==> src/rtl/vend_pkg.sv <==
// Shared constants for the vending controller: default widths and FSM state codes.
// Optional payment timeout is enabled with VEND_TIMEOUT_EN (see vend_controller).
package vend_pkg;

    localparam int unsigned ITEM_ADDR_WIDTH_DFLT = 10;
    localparam int unsigned AMT_WIDTH_DFLT       = 12;
    localparam int unsigned ST_WIDTH             = 3;

    localparam logic [ST_WIDTH-1:0] ST_IDLE     = 3'd0;
    localparam logic [ST_WIDTH-1:0] ST_LOOKUP   = 3'd1;
    localparam logic [ST_WIDTH-1:0] ST_PAY      = 3'd2;
    localparam logic [ST_WIDTH-1:0] ST_DISPENSE = 3'd3;
    localparam logic [ST_WIDTH-1:0] ST_CHANGE   = 3'd4;

endpackage

==> src/rtl/vend_if.sv <==
// Bundle of selection, price-table, coin, dispense and change signals around the controller.
// timeout_evt exists only when VEND_TIMEOUT_EN is defined.
interface vend_if
    import vend_pkg::*;
#(
    parameter int unsigned ITEM_ADDR_WIDTH = ITEM_ADDR_WIDTH_DFLT,
    parameter int unsigned AMT_WIDTH       = AMT_WIDTH_DFLT
);
    logic [ITEM_ADDR_WIDTH-1:0] selected_item;
    logic                       selection_ready;
    logic                       price_req;
    logic [ITEM_ADDR_WIDTH-1:0] price_addr;
    logic                       price_valid;
    logic [AMT_WIDTH-1:0]       price_data;
    logic                       price_sold_out;
    logic                       coin_valid;
    logic [AMT_WIDTH-1:0]       coin_value;
    logic                       cancel;
    logic                       dispense_valid;
    logic [ITEM_ADDR_WIDTH-1:0] dispense_item;
    logic                       dispense_ack;
    logic                       change_valid;
    logic [AMT_WIDTH-1:0]       change_amount;
    logic                       change_ack;
    logic [AMT_WIDTH-1:0]       credit;
    logic                       busy;
    logic                       sold_out;
`ifdef VEND_TIMEOUT_EN
    logic                       timeout_evt;
`endif

    modport master (
        input  selected_item, selection_ready, price_valid, price_data, price_sold_out,
               coin_valid, coin_value, cancel, dispense_ack, change_ack,
        output price_req, price_addr, dispense_valid, dispense_item, change_valid,
               change_amount, credit, busy, sold_out
`ifdef VEND_TIMEOUT_EN
        , output timeout_evt
`endif
    );

    modport slave (
        output selected_item, selection_ready, price_valid, price_data, price_sold_out,
               coin_valid, coin_value, cancel, dispense_ack, change_ack,
        input  price_req, price_addr, dispense_valid, dispense_item, change_valid,
               change_amount, credit, busy, sold_out
`ifdef VEND_TIMEOUT_EN
        , input timeout_evt
`endif
    );

endinterface

==> src/rtl/vend_credit_acc.sv <==
// Saturating credit register with clear/add and a combinational "updated credit covers price" flag.
module vend_credit_acc
    import vend_pkg::*;
#(
    parameter int unsigned AMT_WIDTH = AMT_WIDTH_DFLT
) (
    input  logic                 clk,
    input  logic                 rst,
    input  logic                 clr,
    input  logic                 add_en,
    input  logic [AMT_WIDTH-1:0] add_val,
    input  logic [AMT_WIDTH-1:0] price,
    output logic [AMT_WIDTH-1:0] credit,
    output logic [AMT_WIDTH-1:0] credit_upd_c,
    output logic                 covers_c
);

    logic [AMT_WIDTH-1:0] addend_c;
    logic [AMT_WIDTH:0]   sum_c;

    // Credit including this cycle's coin, clamped at all-ones.
    always_comb begin
        addend_c     = add_en ? add_val : '0;
        sum_c        = {1'b0, credit} + {1'b0, addend_c};
        credit_upd_c = sum_c[AMT_WIDTH] ? '1 : sum_c[AMT_WIDTH-1:0];
        covers_c     = (credit_upd_c >= price);
    end

    always_ff @(posedge clk or posedge rst) begin
        if (rst)         credit <= '0;
        else if (clr)    credit <= '0;
        else if (add_en) credit <= credit_upd_c;
    end

endmodule

==> src/rtl/vend_controller.sv <==
// Vending sequencer: price lookup, coin payment, dispense and change/refund handshakes.
// Define VEND_TIMEOUT_EN to add the PAY inactivity auto-refund and the timeout_evt output.
module vend_controller
    import vend_pkg::*;
#(
    parameter int unsigned ITEM_ADDR_WIDTH = ITEM_ADDR_WIDTH_DFLT,
    parameter int unsigned AMT_WIDTH       = AMT_WIDTH_DFLT
`ifdef VEND_TIMEOUT_EN
    , parameter int unsigned TIMEOUT_CYCLES = 1000000
`endif
) (
    input  logic   clk,
    input  logic   rst,
    vend_if.master bus
);

    logic [ST_WIDTH-1:0]        state_q, state_d;
    logic [ITEM_ADDR_WIDTH-1:0] item_q, item_d;
    logic [AMT_WIDTH-1:0]       price_q, price_d;
    logic [AMT_WIDTH-1:0]       chg_q, chg_d;
    logic                       price_req_q, price_req_d;
    logic                       sold_q, sold_d;
    logic                       dv_q, cv_q, busy_q;
    logic                       acc_clr, acc_add, abort_c, covers_c;
    logic [AMT_WIDTH-1:0]       credit, credit_upd_c;

`ifdef VEND_TIMEOUT_EN
    localparam int unsigned TMR_WIDTH = (TIMEOUT_CYCLES > 2) ? $clog2(TIMEOUT_CYCLES) : 1;
    logic [TMR_WIDTH-1:0] tmr_q, tmr_d;
    logic                 tmo_q, tmo_d, expired_c;
`endif

    vend_credit_acc #(.AMT_WIDTH(AMT_WIDTH)) u_acc (
        .clk          (clk),
        .rst          (rst),
        .clr          (acc_clr),
        .add_en       (acc_add),
        .add_val      (bus.coin_value),
        .price        (price_q),
        .credit       (credit),
        .credit_upd_c (credit_upd_c),
        .covers_c     (covers_c)
    );

    // Next-state and next-output decode.
    always_comb begin
        state_d     = state_q;
        item_d      = item_q;
        price_d     = price_q;
        chg_d       = chg_q;
        price_req_d = 1'b0;
        sold_d      = 1'b0;
        acc_clr     = 1'b0;
        acc_add     = 1'b0;
        abort_c     = 1'b0;
`ifdef VEND_TIMEOUT_EN
        tmr_d       = tmr_q;
        tmo_d       = 1'b0;
        expired_c   = 1'b0;
`endif
        case (state_q)
            ST_IDLE: begin
                acc_add = bus.coin_valid;
                if (bus.selection_ready) begin
                    item_d      = bus.selected_item;
                    price_req_d = 1'b1;
                    state_d     = ST_LOOKUP;
                end
            end
            ST_LOOKUP: begin
                acc_add = bus.coin_valid;
                if (bus.price_valid) begin
                    if (bus.price_sold_out) begin
                        sold_d = 1'b1;
                        if (credit_upd_c != '0) begin
                            chg_d   = credit_upd_c;
                            state_d = ST_CHANGE;
                        end else begin
                            state_d = ST_IDLE;
                        end
                    end else begin
                        price_d = bus.price_data;
                        state_d = ST_PAY;
`ifdef VEND_TIMEOUT_EN
                        tmr_d   = '0;
`endif
                    end
                end
            end
            ST_PAY: begin
                acc_add = bus.coin_valid;
`ifdef VEND_TIMEOUT_EN
                expired_c = !bus.coin_valid && (tmr_q == TMR_WIDTH'(TIMEOUT_CYCLES - 1));
                tmr_d     = bus.coin_valid ? '0 : tmr_q + 1'b1;
                tmo_d     = expired_c;
                abort_c   = bus.cancel | expired_c;
`else
                abort_c   = bus.cancel;
`endif
                // Cancel wins over a covering coin; the coin is still refunded.
                if (abort_c) begin
                    if (credit_upd_c != '0) begin
                        chg_d   = credit_upd_c;
                        state_d = ST_CHANGE;
                    end else begin
                        acc_clr = 1'b1;
                        state_d = ST_IDLE;
                    end
                end else if (covers_c) begin
                    chg_d   = credit_upd_c - price_q;
                    state_d = ST_DISPENSE;
                end
            end
            ST_DISPENSE: begin
                if (bus.dispense_ack) begin
                    if (chg_q != '0) begin
                        state_d = ST_CHANGE;
                    end else begin
                        acc_clr = 1'b1;
                        state_d = ST_IDLE;
                    end
                end
            end
            ST_CHANGE: begin
                if (bus.change_ack) begin
                    acc_clr = 1'b1;
                    chg_d   = '0;
                    state_d = ST_IDLE;
                end
            end
            default: state_d = ST_IDLE;
        endcase
    end

    always_ff @(posedge clk or posedge rst) begin
        if (rst) begin
            state_q     <= ST_IDLE;
            item_q      <= '0;
            price_q     <= '0;
            chg_q       <= '0;
            price_req_q <= 1'b0;
            sold_q      <= 1'b0;
            dv_q        <= 1'b0;
            cv_q        <= 1'b0;
            busy_q      <= 1'b0;
        end else begin
            state_q     <= state_d;
            item_q      <= item_d;
            price_q     <= price_d;
            chg_q       <= chg_d;
            price_req_q <= price_req_d;
            sold_q      <= sold_d;
            dv_q        <= (state_d == ST_DISPENSE);
            cv_q        <= (state_d == ST_CHANGE);
            busy_q      <= (state_d != ST_IDLE);
        end
    end

`ifdef VEND_TIMEOUT_EN
    always_ff @(posedge clk or posedge rst) begin
        if (rst) begin
            tmr_q <= '0;
            tmo_q <= 1'b0;
        end else begin
            tmr_q <= tmr_d;
            tmo_q <= tmo_d;
        end
    end

    assign bus.timeout_evt = tmo_q;
`endif

    assign bus.price_req      = price_req_q;
    assign bus.price_addr     = item_q;
    assign bus.dispense_valid = dv_q;
    assign bus.dispense_item  = item_q;
    assign bus.change_valid   = cv_q;
    assign bus.change_amount  = chg_q;
    assign bus.credit         = credit;
    assign bus.busy           = busy_q;
    assign bus.sold_out       = sold_q;

endmodule

==> src/flat_wrapper.sv <==
// flat-port wrapper written by rule: the top's interface ports become plain ports
module vend_controller_flat import vend_pkg::*;
#(
    parameter int unsigned ITEM_ADDR_WIDTH = ITEM_ADDR_WIDTH_DFLT,
    parameter int unsigned AMT_WIDTH       = AMT_WIDTH_DFLT

)
  (clk, rst, bus_selected_item, bus_selection_ready, bus_price_valid, bus_price_data, bus_price_sold_out, bus_coin_valid, bus_coin_value, bus_cancel, bus_dispense_ack, bus_change_ack, bus_price_req, bus_price_addr, bus_dispense_valid, bus_dispense_item, bus_change_valid, bus_change_amount, bus_credit, bus_busy, bus_sold_out);
  vend_if #(.ITEM_ADDR_WIDTH(ITEM_ADDR_WIDTH), .AMT_WIDTH(AMT_WIDTH)) bus_i ();
  input  logic clk;
  input  logic rst;
  input wire logic [$bits(bus_i.selected_item)-1:0] bus_selected_item;
  input wire logic [$bits(bus_i.selection_ready)-1:0] bus_selection_ready;
  input wire logic [$bits(bus_i.price_valid)-1:0] bus_price_valid;
  input wire logic [$bits(bus_i.price_data)-1:0] bus_price_data;
  input wire logic [$bits(bus_i.price_sold_out)-1:0] bus_price_sold_out;
  input wire logic [$bits(bus_i.coin_valid)-1:0] bus_coin_valid;
  input wire logic [$bits(bus_i.coin_value)-1:0] bus_coin_value;
  input wire logic [$bits(bus_i.cancel)-1:0] bus_cancel;
  input wire logic [$bits(bus_i.dispense_ack)-1:0] bus_dispense_ack;
  input wire logic [$bits(bus_i.change_ack)-1:0] bus_change_ack;
  output wire logic [$bits(bus_i.price_req)-1:0] bus_price_req;
  output wire logic [$bits(bus_i.price_addr)-1:0] bus_price_addr;
  output wire logic [$bits(bus_i.dispense_valid)-1:0] bus_dispense_valid;
  output wire logic [$bits(bus_i.dispense_item)-1:0] bus_dispense_item;
  output wire logic [$bits(bus_i.change_valid)-1:0] bus_change_valid;
  output wire logic [$bits(bus_i.change_amount)-1:0] bus_change_amount;
  output wire logic [$bits(bus_i.credit)-1:0] bus_credit;
  output wire logic [$bits(bus_i.busy)-1:0] bus_busy;
  output wire logic [$bits(bus_i.sold_out)-1:0] bus_sold_out;
  assign bus_i.selected_item = bus_selected_item;
  assign bus_i.selection_ready = bus_selection_ready;
  assign bus_i.price_valid = bus_price_valid;
  assign bus_i.price_data = bus_price_data;
  assign bus_i.price_sold_out = bus_price_sold_out;
  assign bus_i.coin_valid = bus_coin_valid;
  assign bus_i.coin_value = bus_coin_value;
  assign bus_i.cancel = bus_cancel;
  assign bus_i.dispense_ack = bus_dispense_ack;
  assign bus_i.change_ack = bus_change_ack;
  assign bus_price_req = bus_i.price_req;
  assign bus_price_addr = bus_i.price_addr;
  assign bus_dispense_valid = bus_i.dispense_valid;
  assign bus_dispense_item = bus_i.dispense_item;
  assign bus_change_valid = bus_i.change_valid;
  assign bus_change_amount = bus_i.change_amount;
  assign bus_credit = bus_i.credit;
  assign bus_busy = bus_i.busy;
  assign bus_sold_out = bus_i.sold_out;
  vend_controller #(.ITEM_ADDR_WIDTH(ITEM_ADDR_WIDTH), .AMT_WIDTH(AMT_WIDTH)) u_core (.clk(clk), .rst(rst), .bus(bus_i));
endmodule
==> config.mk <==
export PLATFORM = asap7
export DESIGN_NAME = vend_controller_flat
export DESIGN_NICKNAME = d
export VERILOG_FILES = /design/src/rtl/vend_pkg.sv /design/src/rtl/vend_if.sv /design/src/rtl/vend_credit_acc.sv /design/src/rtl/vend_controller.sv /design/src/flat_wrapper.sv
export SDC_FILE = /design/constraint.sdc
export NUM_CORES = 1
export LEC_CHECK = 0
export BUFFER_PORTS_ARGS = -buffer_cell BUFx4_ASAP7_75t_R
export CORE_MARGIN = 2.5
export CORE_UTILIZATION = 33
export CORNER = BC
export DETAILED_ROUTE_END_ITERATION = 6
export PLACE_DENSITY_LB_ADDON = 0.25
export SLEW_MARGIN = 5
export SYNTH_ARGS = -nofsm -noshare
export SYNTH_HDL_FRONTEND = slang
export SYNTH_SLANG_ARGS = --single-unit
==> constraint.sdc <==
# times in ps, capacitances in fF
create_clock -name clk -period 640 [get_ports clk]
set_input_delay 96 -clock clk [delete_from_list [all_inputs] [get_ports clk]]
set_output_delay 96 -clock clk [all_outputs]
set_load 1 [all_outputs]
* After elaboration in Yosys (flattened, before gate mapping)
Index checks and enable logic that the tools add are counted.
Storage, ports and cells: bits in registers 54, word-level logic and storage cells 67
Cells by class: add/sub/neg operators 2, $lt $le $gt $ge 1, eq/ne operators 10, multiplexer cells 33, bitwise logic cells 1, reductions and logical operators 10
Operator list (number):
- 12-bit 2-to-1 mux | 10
- 12-bit one-hot mux with 3 select lines | 1
- 3-bit 2-to-1 mux | 9
- 12-bit nonzero test | 2
- 3-bit one-hot mux with 5 select lines | 1
- 12-bit by 12-bit adder with 13-bit output | 1
- 12-bit >= comparator | 1
- 12-bit subtractor | 1
- 1-bit 2-to-1 mux | 11
- 3-bit by 2-bit == test with 1-bit output (second input constant) | 3
- 3-bit == test (second input constant) | 2
- 2-bit inequality test (second input constant) | 3
- 3-bit nonzero test | 2
- 5-bit AND reduction | 1
- 3-bit by 1-bit == test with 1-bit output (second input constant) | 1
- 3-bit zero test | 1
- 3-bit by 2-bit inequality test with 1-bit output (second input constant) | 1
- 1-bit one-hot mux with 3 select lines | 1
- 3-bit AND reduction | 1
- 3-bit OR reduction | 1
- 2-bit AND reduction | 1
- 2-bit nonzero test | 1
- 1-bit NOT | 1

* Logic depth before layout (Yosys ltp)
Gate-level depths: netlist of run 1.
depth in word-level cells 12, depth in mapped cells 27

* By module
From an unflattened synthesis of run 1, not the netlist that was laid out.
Unflattened totals: cells, all modules 535, area, all modules 68.511 um^2
By module, submodules not included:
- vend_controller | times used 1, cells an instance 297, area each 39.891 um^2
- vend_credit_acc | times used 1, cells an instance 238, area each 28.621 um^2

* Worst setup path before layout of run 1
No wires, ideal clock.
path type input to register, start input port bus_coin_valid, end register u_core.chg_q[0] (netlist: u_core.bus.change_amount[0]), setup time 15.4 ps, arrival 632.0 ps, required time 624.6 ps, path slack -7.5 ps, stages 26, buffers on the path 7, path through OA211x2 BUFx6f BUFx12f BUFx4f BUFx2 AND2x2 FAx1 NOR2x1 AO32x1 AOI21x1 AO221x2 AO21x1 BUFx3 BUFx4f AND2x2 NAND2x1 FAx1 AND5x1 AOI211x1 AO31x2 AO31x2 AO21x1 AO211x2 OA211x2 BUFx6f OAI22x1
Between the ends: word-level cells in the longest chain between the ends 9, elaborated cells between the ends (all ways) 15, those cells by class 2 x add/sub; 1 x order compare; 1 x eq/ne; 9 x mux; 2 x reduce/logical
Ends and longest elaborated chain:
- start: declaration | line flat_wrapper.sv:17 | input wire logic [$bits(bus_i.coin_valid)-1:0] bus_coin_valid;
- 1-bit 2-to-1 mux * | line vend_controller.sv:61 | case (state_q)
- 12-bit 2-to-1 mux * | line vend_credit_acc.sv:23 | addend_c = add_en ? add_val : '0;
- 12-bit by 12-bit adder with 13-bit output * | line vend_credit_acc.sv:24 | sum_c = {1'b0, credit} + {1'b0, addend_c};
- 12-bit 2-to-1 mux * | line vend_credit_acc.sv:25 | credit_upd_c = sum_c[AMT_WIDTH] ? '1 : sum_c[AMT_WIDTH-1:0];
- parallel branches: the longest is 5 deep, another holds 12-bit subtractor
- end signal: assignment | line vend_controller.sv:150 | chg_q <= chg_d;
- end: declaration | line vend_controller.sv:20 | logic [AMT_WIDTH-1:0] chg_q, chg_d;
Mark *: on every way between the ends. The select of a mux whose other input is x is not followed. A chain may end at the register's enable or synchronous reset.

* Worst setup path after layout of run 1
start register u_core.state_q[1], end register u_core.chg_q[11] (netlist: u_core.bus.change_amount[11])
Between the ends: word-level cells in the longest chain between the ends 11, elaborated cells between the ends (all ways) 24, those cells by class 2 x add/sub; 1 x order compare; 7 x eq/ne; 9 x mux; 5 x reduce/logical
Ends and longest elaborated chain:
- start: declaration | line vend_controller.sv:17 | logic [ST_WIDTH-1:0] state_q, state_d;
- start signal: assignment | line vend_controller.sv:147 | state_q <= state_d;
- parallel branches: the longest is 11 deep, another holds 12-bit by 12-bit adder with 13-bit output
Parallel ways; which one is timed is not known. The select of a mux whose other input is x is not followed.

==> results of run 1 <==
logic make-up (layout without fill, tap and decap cells):
group / after synthesis / after routing / synth area share
adder cells (fa/ha/maj): 6 / 6 / 0.01320
other: 1 / 53 / 0.0006189
buffers and inverters: 97 / 164 / 0.08541
AND/OR/NAND/NOR: 191 / 191 / 0.2538
flip-flops: 53 / 53 / 0.2843
XOR/XNOR: 29 / 29 / 0.06602
AO/OA/AOI/OAI: 171 / 171 / 0.2967
per-stage QoR:
step	std cells	utilization	cell area [µm²]
floorplan	600	-	72.96
global placement	765	0.3948	82.36
detailed placement	765	0.3948	82.36
CTS	773	0.3990	83.25
global route	773	0.3990	83.25
finish	773	0.3990	83.25
registers in the layout (all words and copies together), names as in the netlist:
register,flops
u_core.bus.change_amount,12
u_core.price_q,12
u_core.u_acc.credit,12
u_core.bus.dispense_item,10
u_core.state_q,2
u_core.bus.busy,1
u_core.bus.change_valid,1
u_core.bus.dispense_valid,1
u_core.bus.price_req,1
u_core.bus.sold_out,1
critical path: stages, from the launching register on:
cell and delay [ps]:
DFFASRHQNx1 66, OA211x2 40, AND3x1 23, FAx1 31, INVx1 13, AO22x1 24
NAND2x1 17, AO221x2 36, AOI21x1 16, OR3x1 33, OR2x2 24, FAx1 41
AND5x1 37, AOI211x1 11, AO31x2 23, AO31x2 19, AO21x1 22, AO211x2 21
NAND2x1 48, AO221x1 33
cells in the final DEF, fill, tap and decap left out, drive strengths merged:
| cell | synthesis | layout |
|---|---|---|
| OA222 | 2 | 2 |
| NAND2 | 35 | 35 |
| FA | 2 | 2 |
| OR2 | 23 | 23 |
| NAND3 | 4 | 4 |
| AO211 | 3 | 3 |
| OR3 | 24 | 24 |
| XNOR2 | 21 | 21 |
| AO221 | 10 | 10 |
| AOI211 | 3 | 3 |
| OA21 | 42 | 42 |
| DFFASRHQN | 53 | 53 |
| OAI21 | 11 | 11 |
| OR4 | 10 | 10 |
| AO31 | 4 | 4 |
| AOI22 | 8 | 8 |
| BUF | 37 | 102 |
| NOR3 | 3 | 3 |
| AO22 | 2 | 2 |
| AND5 | 8 | 8 |
| OR5 | 2 | 2 |
| XOR2 | 8 | 8 |
| NOR2 | 14 | 14 |
| OA31 | 3 | 3 |
| OA211 | 26 | 26 |
| AND4 | 12 | 12 |
| AOI21 | 11 | 11 |
| AOI221 | 1 | 1 |
| OAI22 | 10 | 10 |
| AND2 | 29 | 29 |
| MAJ | 4 | 4 |
| AND3 | 27 | 27 |
| INV | 60 | 62 |
| AO32 | 6 | 6 |
| AO21 | 27 | 27 |
| TIEHI | 1 | 53 |
| OA22 | 1 | 1 |
| OA33 | 1 | 1 |
final timing paths:
check / start / to / slack, ps / cells after the start
max in group asynchronous: rst / u_core.bus.change_amount[10] / 521 / 3
setup reg to reg: u_core.state_q[1] / u_core.bus.change_amount[11] / 43 / 19
hold / removal: u_core.bus.change_amount[5] / u_core.bus.change_amount[5] / 41 / 1
setup / recovery: u_core.state_q[1] / u_core.bus.change_amount[11] / 43 / 19
min in group asynchronous: rst / u_core.bus.dispense_item[4] / 88 / 3
hold reg to reg: u_core.bus.change_amount[5] / u_core.bus.change_amount[5] / 41 / 1
per-layer routing:
| layer | share of wire | vias to the layer above | GRT usage | routed length (µm) |
|---|---|---|---|---|
| M3 | 0.47 | 387 | 0.1119 | 880 |
| M5 | 0.030 | 0 | 0.01415 | 56 |
| M2 | 0.39 | 3145 | 0.1326 | 741 |
| M7 | 0 | - | 0 | 0 |
| M4 | 0.11 | 48 | 0.02306 | 207 |
| M1 | - | 2132 | - | - |
| M6 | 0 | 0 | 0 | 0 |
power by group through the flow:
stage | sequential (µW) | combinational [µW] | clock [µW]
floorplan | 261 | 992 | 0
global placement | 276 | 1150 | 0
detailed placement | 276 | 1150 | 0
CTS | 272 | 1160 | 76.9
global route | 276 | 1200 | 79.8
finish | 272 | 1150 | 74.7
cell type report:
cell class,instances,area share
Multi-Input combinational cell,397,0.5345
Sequential cell,53,0.2413
Timing Repair Buffer,96,0.1168
Tap cell,106,0.03713
Tie cell,53,0.02785
Inverter,60,0.03170
Clock buffer,6,0.008932
Clock inverter,2,0.001751
==> flow_summary.toml, run 1 <==
[status]
status = "finished, final reports clean"

[power_and_ir_drop]
combPwrFrac = 0.769
p_seq_frac = 0.181
p_total_uw = 1499
power_per_cell_area_mw_per_mm2 = 18010
p_int_uw = 851.6
p_clk_frac = 0.050
ir_drop_mv = 3.900
leakage_uw = 0.04854
power.switching_uw = 647.6
netSwitchingFraction = 0.4319

[critical_path]
cp-start-kind = "register"
critPathRequiredTime_ps = 673
endpoint_kind = "register"
worst_ep_arrival_time_ps = 630
cp_max_fo = 12
path_class = "reg -> reg"

[logic_synthesis]
synth.distinct_cells = 49
synth-seq-cells = 53
yosysTopAreaCell = "DFFASRHQNx1"
ys_top_cells_by_area = "DFFASRHQNx1 28%, OA21x2 6.1%, XNOR2x2 4.5%"
synth_flop_cell = "DFFASRHQNx1"
synth_area_um2 = 70.67
syn_avg_cell_area_um2 = 0.1290
synth_commonest_cells = "59 x INVx1, 53 x DFFASRHQNx1, 42 x OA21x2, 34 x NAND2x1, 29 x AND2x2"
async_flop_share = 1.000
synth_top_area_share = 0.2843
synth_most_common_cell = "INVx1"
ys_seq_area_frac = 0.2843
syn_inst = 548
ys_warn_count = 1

[placement]
gp_congestion = 0.5948
post-dp-hpwl_mm = 1.506
io_buffers = 91
pre_cts_slack_ps = 5.653

[clock_tree]
cts_tree = "done"
cts_root_buf = "BUFx4"
insertion_delay_ps = 47
clockBufferDepth = 2
cts_max_level = 2
clk_pin_slew_ps = 23
cts.sinks = 53
post-cts-setup-buffers = 0
cts_resized = 0
cts_made_buffers = 5
holdBufCountCts = 0

[timing]
fin_worst_skew_ps = 4.085
finalSetupTns_ps = 0
worst_pin_slew_ps = 134.8
hold_viol_final = 0
grt_setup_unrepaired = "false"
relSlewSlack = 0.5786
final.period_utilization = 0.9327
drv_slew = 0
fin_crit_ps = 596.9
setup_viol = 0
setup_ws_ps = 43.09
hold_ws_ps = 41.19
max_freq_ghz = 1.675

[floorplan]
fp-row-count = 53
die_h_um = 19.63
fp.dieArea_um2 = 385.5
ioPinCount = 92
die_x_um = 19.63
core_um2 = 208.6
start_util = 0.3387

[layout]
seq_area_um2 = 20.09
multi_input_area_um2 = 44.50
n_antenna_cell = 0
syn2layout_area_growth_pct = 17.81
drive_gt1_frac = 0.4138
nNetsFinal = 711
fillers = 1051

[job]
cap_violations = 0

[detailed_routing]
wl_mm = 1.885
vias = 5712
drc = 0
vias_per_cell = 7.389
first_pass_iters = 4
drtAntennaViolNets = 0
drt-initial-drc-count = 142
wire_per_inst_um = 2.439

[min_path]
hp-class = "reg -> reg"

[global_route]
grt_pass1_vias = 5038
overflow = 0
grt_pass1_wl_mm = 2.866
grt_max_degree = 54
track_usage = 0.05794
No activity file was read; power rests on OpenSTA's default activity.
==> run 2, diff against run 1 <==
--- a/config.mk
+++ b/config.mk
@@ -7,9 +7,10 @@
 export LEC_CHECK = 0
 export BUFFER_PORTS_ARGS = -buffer_cell BUFx4_ASAP7_75t_R
 export CORE_MARGIN = 2.5
-export CORE_UTILIZATION = 33
+export CORE_UTILIZATION = 40
 export CORNER = BC
 export DETAILED_ROUTE_END_ITERATION = 6
+export HOLD_SLACK_MARGIN = 6.0
 export PLACE_DENSITY_LB_ADDON = 0.25
 export SLEW_MARGIN = 5
 export SYNTH_ARGS = -nofsm -noshare
==> flow_summary.toml, run 2 (same netlist as run 1, synthesis figures left out) <==
[placement]
dpl-instance-area_um2 = 82.07
io_buffers = 91
gp_congestion = 0.5627
post-dp-hpwl_mm = 1.459

[timing]
grt_setup_unrepaired = "false"
worst_pin_slew_ps = 152.3
max_freq_ghz = 1.670
finalSetupTns_ps = 0
fin_crit_ps = 598.9
final.period_utilization = 0.9358
hold_viol_final = 0
fin_worst_skew_ps = 3.931
relSlewSlack = 0.5242
drv_slew = 0
setup_viol = 0

[global_route]
grt_max_degree = 54
track_usage = 0.06284
grt_pass1_vias = 5020
overflow = 0
grt_pass1_wl_mm = 2.749

[detailed_routing]
wl_mm = 1.795
vias_per_cell = 7.398
vias = 5645
drtAntennaViolNets = 0
drc = 0
wire_per_inst_um = 2.353
drt-initial-drc-count = 183
first_pass_iters = 4

[power_and_ir_drop]
p_int_uw = 848.2
leakage_uw = 0.04848
p_clk_frac = 0.047
combPwrFrac = 0.771
power.switching_uw = 645.8
power_per_cell_area_mw_per_mm2 = 18020
netSwitchingFraction = 0.4322
ir_drop_mv = 3.735
p_seq_frac = 0.182

[floorplan]
core_um2 = 171.5
die_x_um = 18.29
ioPinCount = 92
fp.dieArea_um2 = 334.6
start_util = 0.4122
fp-row-count = 48
die_h_um = 18.29

[critical_path]
worst_r2r_startpoint = "u_core.state_q[1]"
cp_max_fo = 12
cp-start-kind = "register"
path_class = "reg -> reg"
endpoint_kind = "register"
slowest_stage = "DFFASRHQNx1"
r2r_cells = 19
cp_num_buf_inv = 1
r2r_end = "u_core.bus.change_amount[10]"
cp_cell_sequence = "OA211x2 > AND3x1 > FAx1 > INVx1 > AO22x1 > NAND2x1 > AO221x2 > AOI21x1 > OR3x1 > OR2x2 > FAx1 > AND5x1 > AOI211x1 > AO31x2 > AO31x2 > AO21x1 > AO211x2 > NAND2x1 > AO221x1"
cpPeakStageDelay_ps = 64
crit_family = "compound AO/OA/AOI/OAI gates"
worst_ep_arrival_time_ps = 632
critPathRequiredTime_ps = 673
r2r_slack_ps = 41

[status]
status = "finished, final reports clean"

[layout]
n_antenna_cell = 0
final_common_cell = "BUFx4"
fin_area_um2 = 82.92
syn2layout_area_growth_pct = 17.33
nNetsFinal = 711
finish.utilization = 0.4836
final_cell_mix = "96 x BUFx4, 59 x INVx1, 53 x DFFASRHQNx1, 53 x TIEHIx1, 42 x OA21x2"
drive_gt1_frac = 0.4138

[clock_tree]
cts_max_level = 2
cts.sinks = 53
cts_root_buf = "BUFx4"
clk_pin_slew_ps = 24
cts_resized = 0
insertion_delay_ps = 47
cts_tree = "done"
cts_made_buffers = 5
post-cts-setup-buffers = 0
clockBufferDepth = 2
holdBufCountCts = 0

[min_path]
hp-class = "reg -> reg"
min_to = "u_core.bus.change_amount[5]"
hold_start = "u_core.bus.change_amount[5]"
holdPathStages = 1

[job]
cap_violations = 0
-- run 2: cell count changes in the layout (fill, tap and decap cells not counted) --
cell,delta
BUFx12,-1
INVx4,+1
INVx3,-1
BUFx8,+1
-- run 2: layer usage --
layer,up-vias,global-route usage,routed length [µm]
M7,-,0,0
M6,0,0,0
M5,0,0.01526,53
M4,42,0.02799,186
M3,344,0.1178,832
M2,3125,0.1452,722
M1,2134,-,-
-- run 2: how the worst max path moves through the flow --
stage	startpoint	end	slack (ps)	cells after the start
after floorplan	bus_coin_valid	u_core.bus.change_amount[0]	0.008	26
after global placement	bus_coin_valid	u_core.bus.change_amount[11]	12	20
after detailed placement	bus_coin_valid	u_core.bus.change_amount[11]	2	20
after CTS	u_core.state_q[1]	u_core.bus.change_amount[11]	47	19
after global routing	u_core.state_q[1]	u_core.bus.change_amount[11]	24	19
final	u_core.state_q[1]	u_core.bus.change_amount[10]	41	19
-- run 2: final cells by class --
class,instances,area (µm²)
multi-input cells,397,44.50
clock inverters,2,0.1604
fillers,897,88.54
flip-flops and latches,53,20.09
tie cells,53,2.318
clock buffers,6,0.6853
inverters,60,2.639
well taps,96,2.799
repair buffers,96,9.725
-- run 2: stage by stage --
stage / power [µW] / hold slack [ps] / cells / setup slack, ps
finish: 1494 / 41.33 / 763 / 41.09
global route: 1551 / 42.39 / 763 / 23.79
CTS: 1498 / 41.43 / 763 / 46.77
detailed placement: 1428 / 41.27 / 755 / 2.473
global placement: 1420 / 40.67 / 755 / 12.39
floorplan: 1254 / 38.96 / 600 / 0.007938
-- run 2: power groups by stage --
stage / combinational (µW) / clock (µW) / sequential [µW]
after floorplan: 992 / 0 / 261
after CTS: 1150 / 71.9 / 272
after detailed placement: 1150 / 0 / 276
final: 1150 / 70.3 / 272
after global routing: 1200 / 74.9 / 276
after global placement: 1140 / 0 / 275
==> run 3, diff against run 2 <==
--- a/config.mk
+++ b/config.mk
@@ -7,7 +7,7 @@
 export LEC_CHECK = 0
 export BUFFER_PORTS_ARGS = -buffer_cell BUFx4_ASAP7_75t_R
 export CORE_MARGIN = 2.5
-export CORE_UTILIZATION = 40
+export CORE_UTILIZATION = 50
 export CORNER = BC
 export DETAILED_ROUTE_END_ITERATION = 6
 export HOLD_SLACK_MARGIN = 6.0
==> flow_summary.toml, run 3 (same netlist as run 1, synthesis figures left out) <==
[clock_tree]
clockBufferDepth = 2
cts_resized = 0
cts.sinks = 53
cts_root_buf = "BUFx4"
holdBufCountCts = 0
clk_pin_slew_ps = 23
insertion_delay_ps = 47
cts_made_buffers = 5
cts_tree = "done"
post-cts-setup-buffers = 0
cts_max_level = 2

[global_route]
overflow = 0
grt_max_degree = 54
grt_pass1_wl_mm = 2.700
grt_pass1_vias = 5168
track_usage = 0.07228

[min_path]
min_to = "u_core.bus.change_amount[6]"
hp-class = "reg -> reg"
holdPathStages = 1
hold_start = "u_core.bus.change_amount[6]"

[layout]
drive_gt1_frac = 0.4138
finish.utilization = 0.6021
n_antenna_cell = 0
fillers = 771
final_common_cell = "BUFx4"
syn2layout_area_growth_pct = 16.98
final_cell_mix = "96 x BUFx4, 59 x INVx1, 53 x DFFASRHQNx1, 53 x TIEHIx1, 42 x OA21x2"
nNetsFinal = 711

[power_and_ir_drop]
power.switching_uw = 642.2
p_total_uw = 1494
leakage_uw = 0.04854
combPwrFrac = 0.768
p_int_uw = 851.8
power_per_cell_area_mw_per_mm2 = 18070
p_seq_frac = 0.183
netSwitchingFraction = 0.4298
ir_drop_mv = 4.331
p_clk_frac = 0.049

[timing]
drv_slew = 0
hold_viol_final = 0
relSlewSlack = 0.5356
setup_viol = 0
fin_worst_skew_ps = 3.753
max_freq_ghz = 1.713
grt_setup_unrepaired = "false"
worst_pin_slew_ps = 148.6
final.period_utilization = 0.9124
setup_ws_ps = 56.08
fin_crit_ps = 583.9
finalSetupTns_ps = 0

[critical_path]
worst_r2r_startpoint = "u_core.bus.change_valid"
slowest_stage = "DFFASRHQNx1"
cp-start-kind = "register"
path_class = "reg -> reg"
r2r_cells = 18
endpoint_kind = "register"
critPathRequiredTime_ps = 680
cp_max_fo = 40
r2r_slack_ps = 56
crit_start = "u_core.bus.change_valid"
cpPeakStageDelay_ps = 66
crit_family = "compound AO/OA/AOI/OAI gates"
cp_cell_sequence = "OA211x2 > BUFx3 > OA211x2 > AOI21x1 > AO221x2 > AOI21x1 > OR3x1 > OR2x2 > FAx1 > AND5x1 > AOI211x1 > AO31x2 > AO31x2 > AO21x1 > AO211x2 > NAND2x1 > BUFx3 > OAI22x1"
worst_ep_arrival_time_ps = 624
cp_num_buf_inv = 2
r2r_end = "u_core.bus.change_amount[8]"

[detailed_routing]
drt-initial-drc-count = 197
drtAntennaViolNets = 0
vias_per_cell = 7.635
first_pass_iters = 4
dr_wl_m4_um = 185
drc = 0
m2_length_um = 636
wl_mm = 1.746
wire_per_inst_um = 2.319
vias = 5749
dr_wl_m3_um = 837

[floorplan]
fp.dieArea_um2 = 285.2
start_util = 0.5147
ioPinCount = 92
die_h_um = 16.89
die_x_um = 16.89
core_um2 = 137.3
fp-row-count = 43

[placement]
post-dp-hpwl_mm = 1.418
gp_congestion = 0.5736
pre_cts_slack_ps = 33.38
io_buffers = 91

[status]
status = "finished, final reports clean"

[job]
cap_violations = 0
## run 3: cell types whose count changed in the layout (fill, tap and decap cells not counted)
cell	delta
BUFx12	+1
BUFx8	-1
INVx3	+1
INVx4	-1
## run 3: cell type report
cell class              count  area (µm²)  area share
flip-flops and latches     53       20.09      0.2430
repair buffers             96       9.725      0.1176
well taps                  86       2.508     0.03034
inverters                  60       2.639     0.03192
clock buffers               6      0.7436    0.008995
tie cells                  53       2.318     0.02804
multi-input cells         397       44.50      0.5383
clock inverters             2      0.1458    0.001764
## run 3: per-layer routing
layer  vias to the layer above  part of all wire  GRT usage
M2                        3201              0.36     0.1552
M5                           0             0.049    0.02285
M6                           0                 0          0
M3                         351              0.48     0.1465
M1                        2133                 -          -
M7                           -                 0          0
M4                          64              0.11    0.02647
## run 3: worst register-to-register path: stages (launching register included)
cell and delay [ps]:
DFFASRHQNx1 66, OA211x2 49, BUFx3 35, OA211x2 62
AOI21x1 16, AO221x2 34, AOI21x1 16, OR3x1 33
OR2x2 25, FAx1 42, AND5x1 37, AOI211x1 11
AO31x2 23, AO31x2 19, AO21x1 22, AO211x2 21
NAND2x1 31, BUFx3 28, OAI22x1 10
## run 3: how the worst max path moves through the flow
stage                                             end  slack [ps]  cells past startpoint
after floorplan           u_core.bus.change_amount[0]       0.008                     26
after global placement    u_core.bus.change_amount[8]          44                     21
after detailed placement  u_core.bus.change_amount[8]          33                     21
after CTS                 u_core.bus.change_amount[8]          66                     20
after global routing      u_core.bus.change_amount[8]          42                     20
final                     u_core.bus.change_amount[8]          56                     18
## run 3: metrics by stage
stage | instance area [µm²] | instances | hold WS [ps]
floorplan | 72.96 | 600 | 38.96
global placement | 81.78 | 745 | 40.64
detailed placement | 81.78 | 745 | 40.96
CTS | 82.67 | 753 | 41.13
global route | 82.67 | 753 | 42.49
finish | 82.67 | 753 | 41.41
## run 3: power groups by stage
stage / clock, µW / sequential (µW) / combinational [µW]
floorplan: 0 / 261 / 992
global placement: 0 / 277 / 1130
detailed placement: 0 / 277 / 1140
CTS: 74.1 / 273 / 1150
global route: 77.6 / 277 / 1200
finish: 73.1 / 273 / 1150
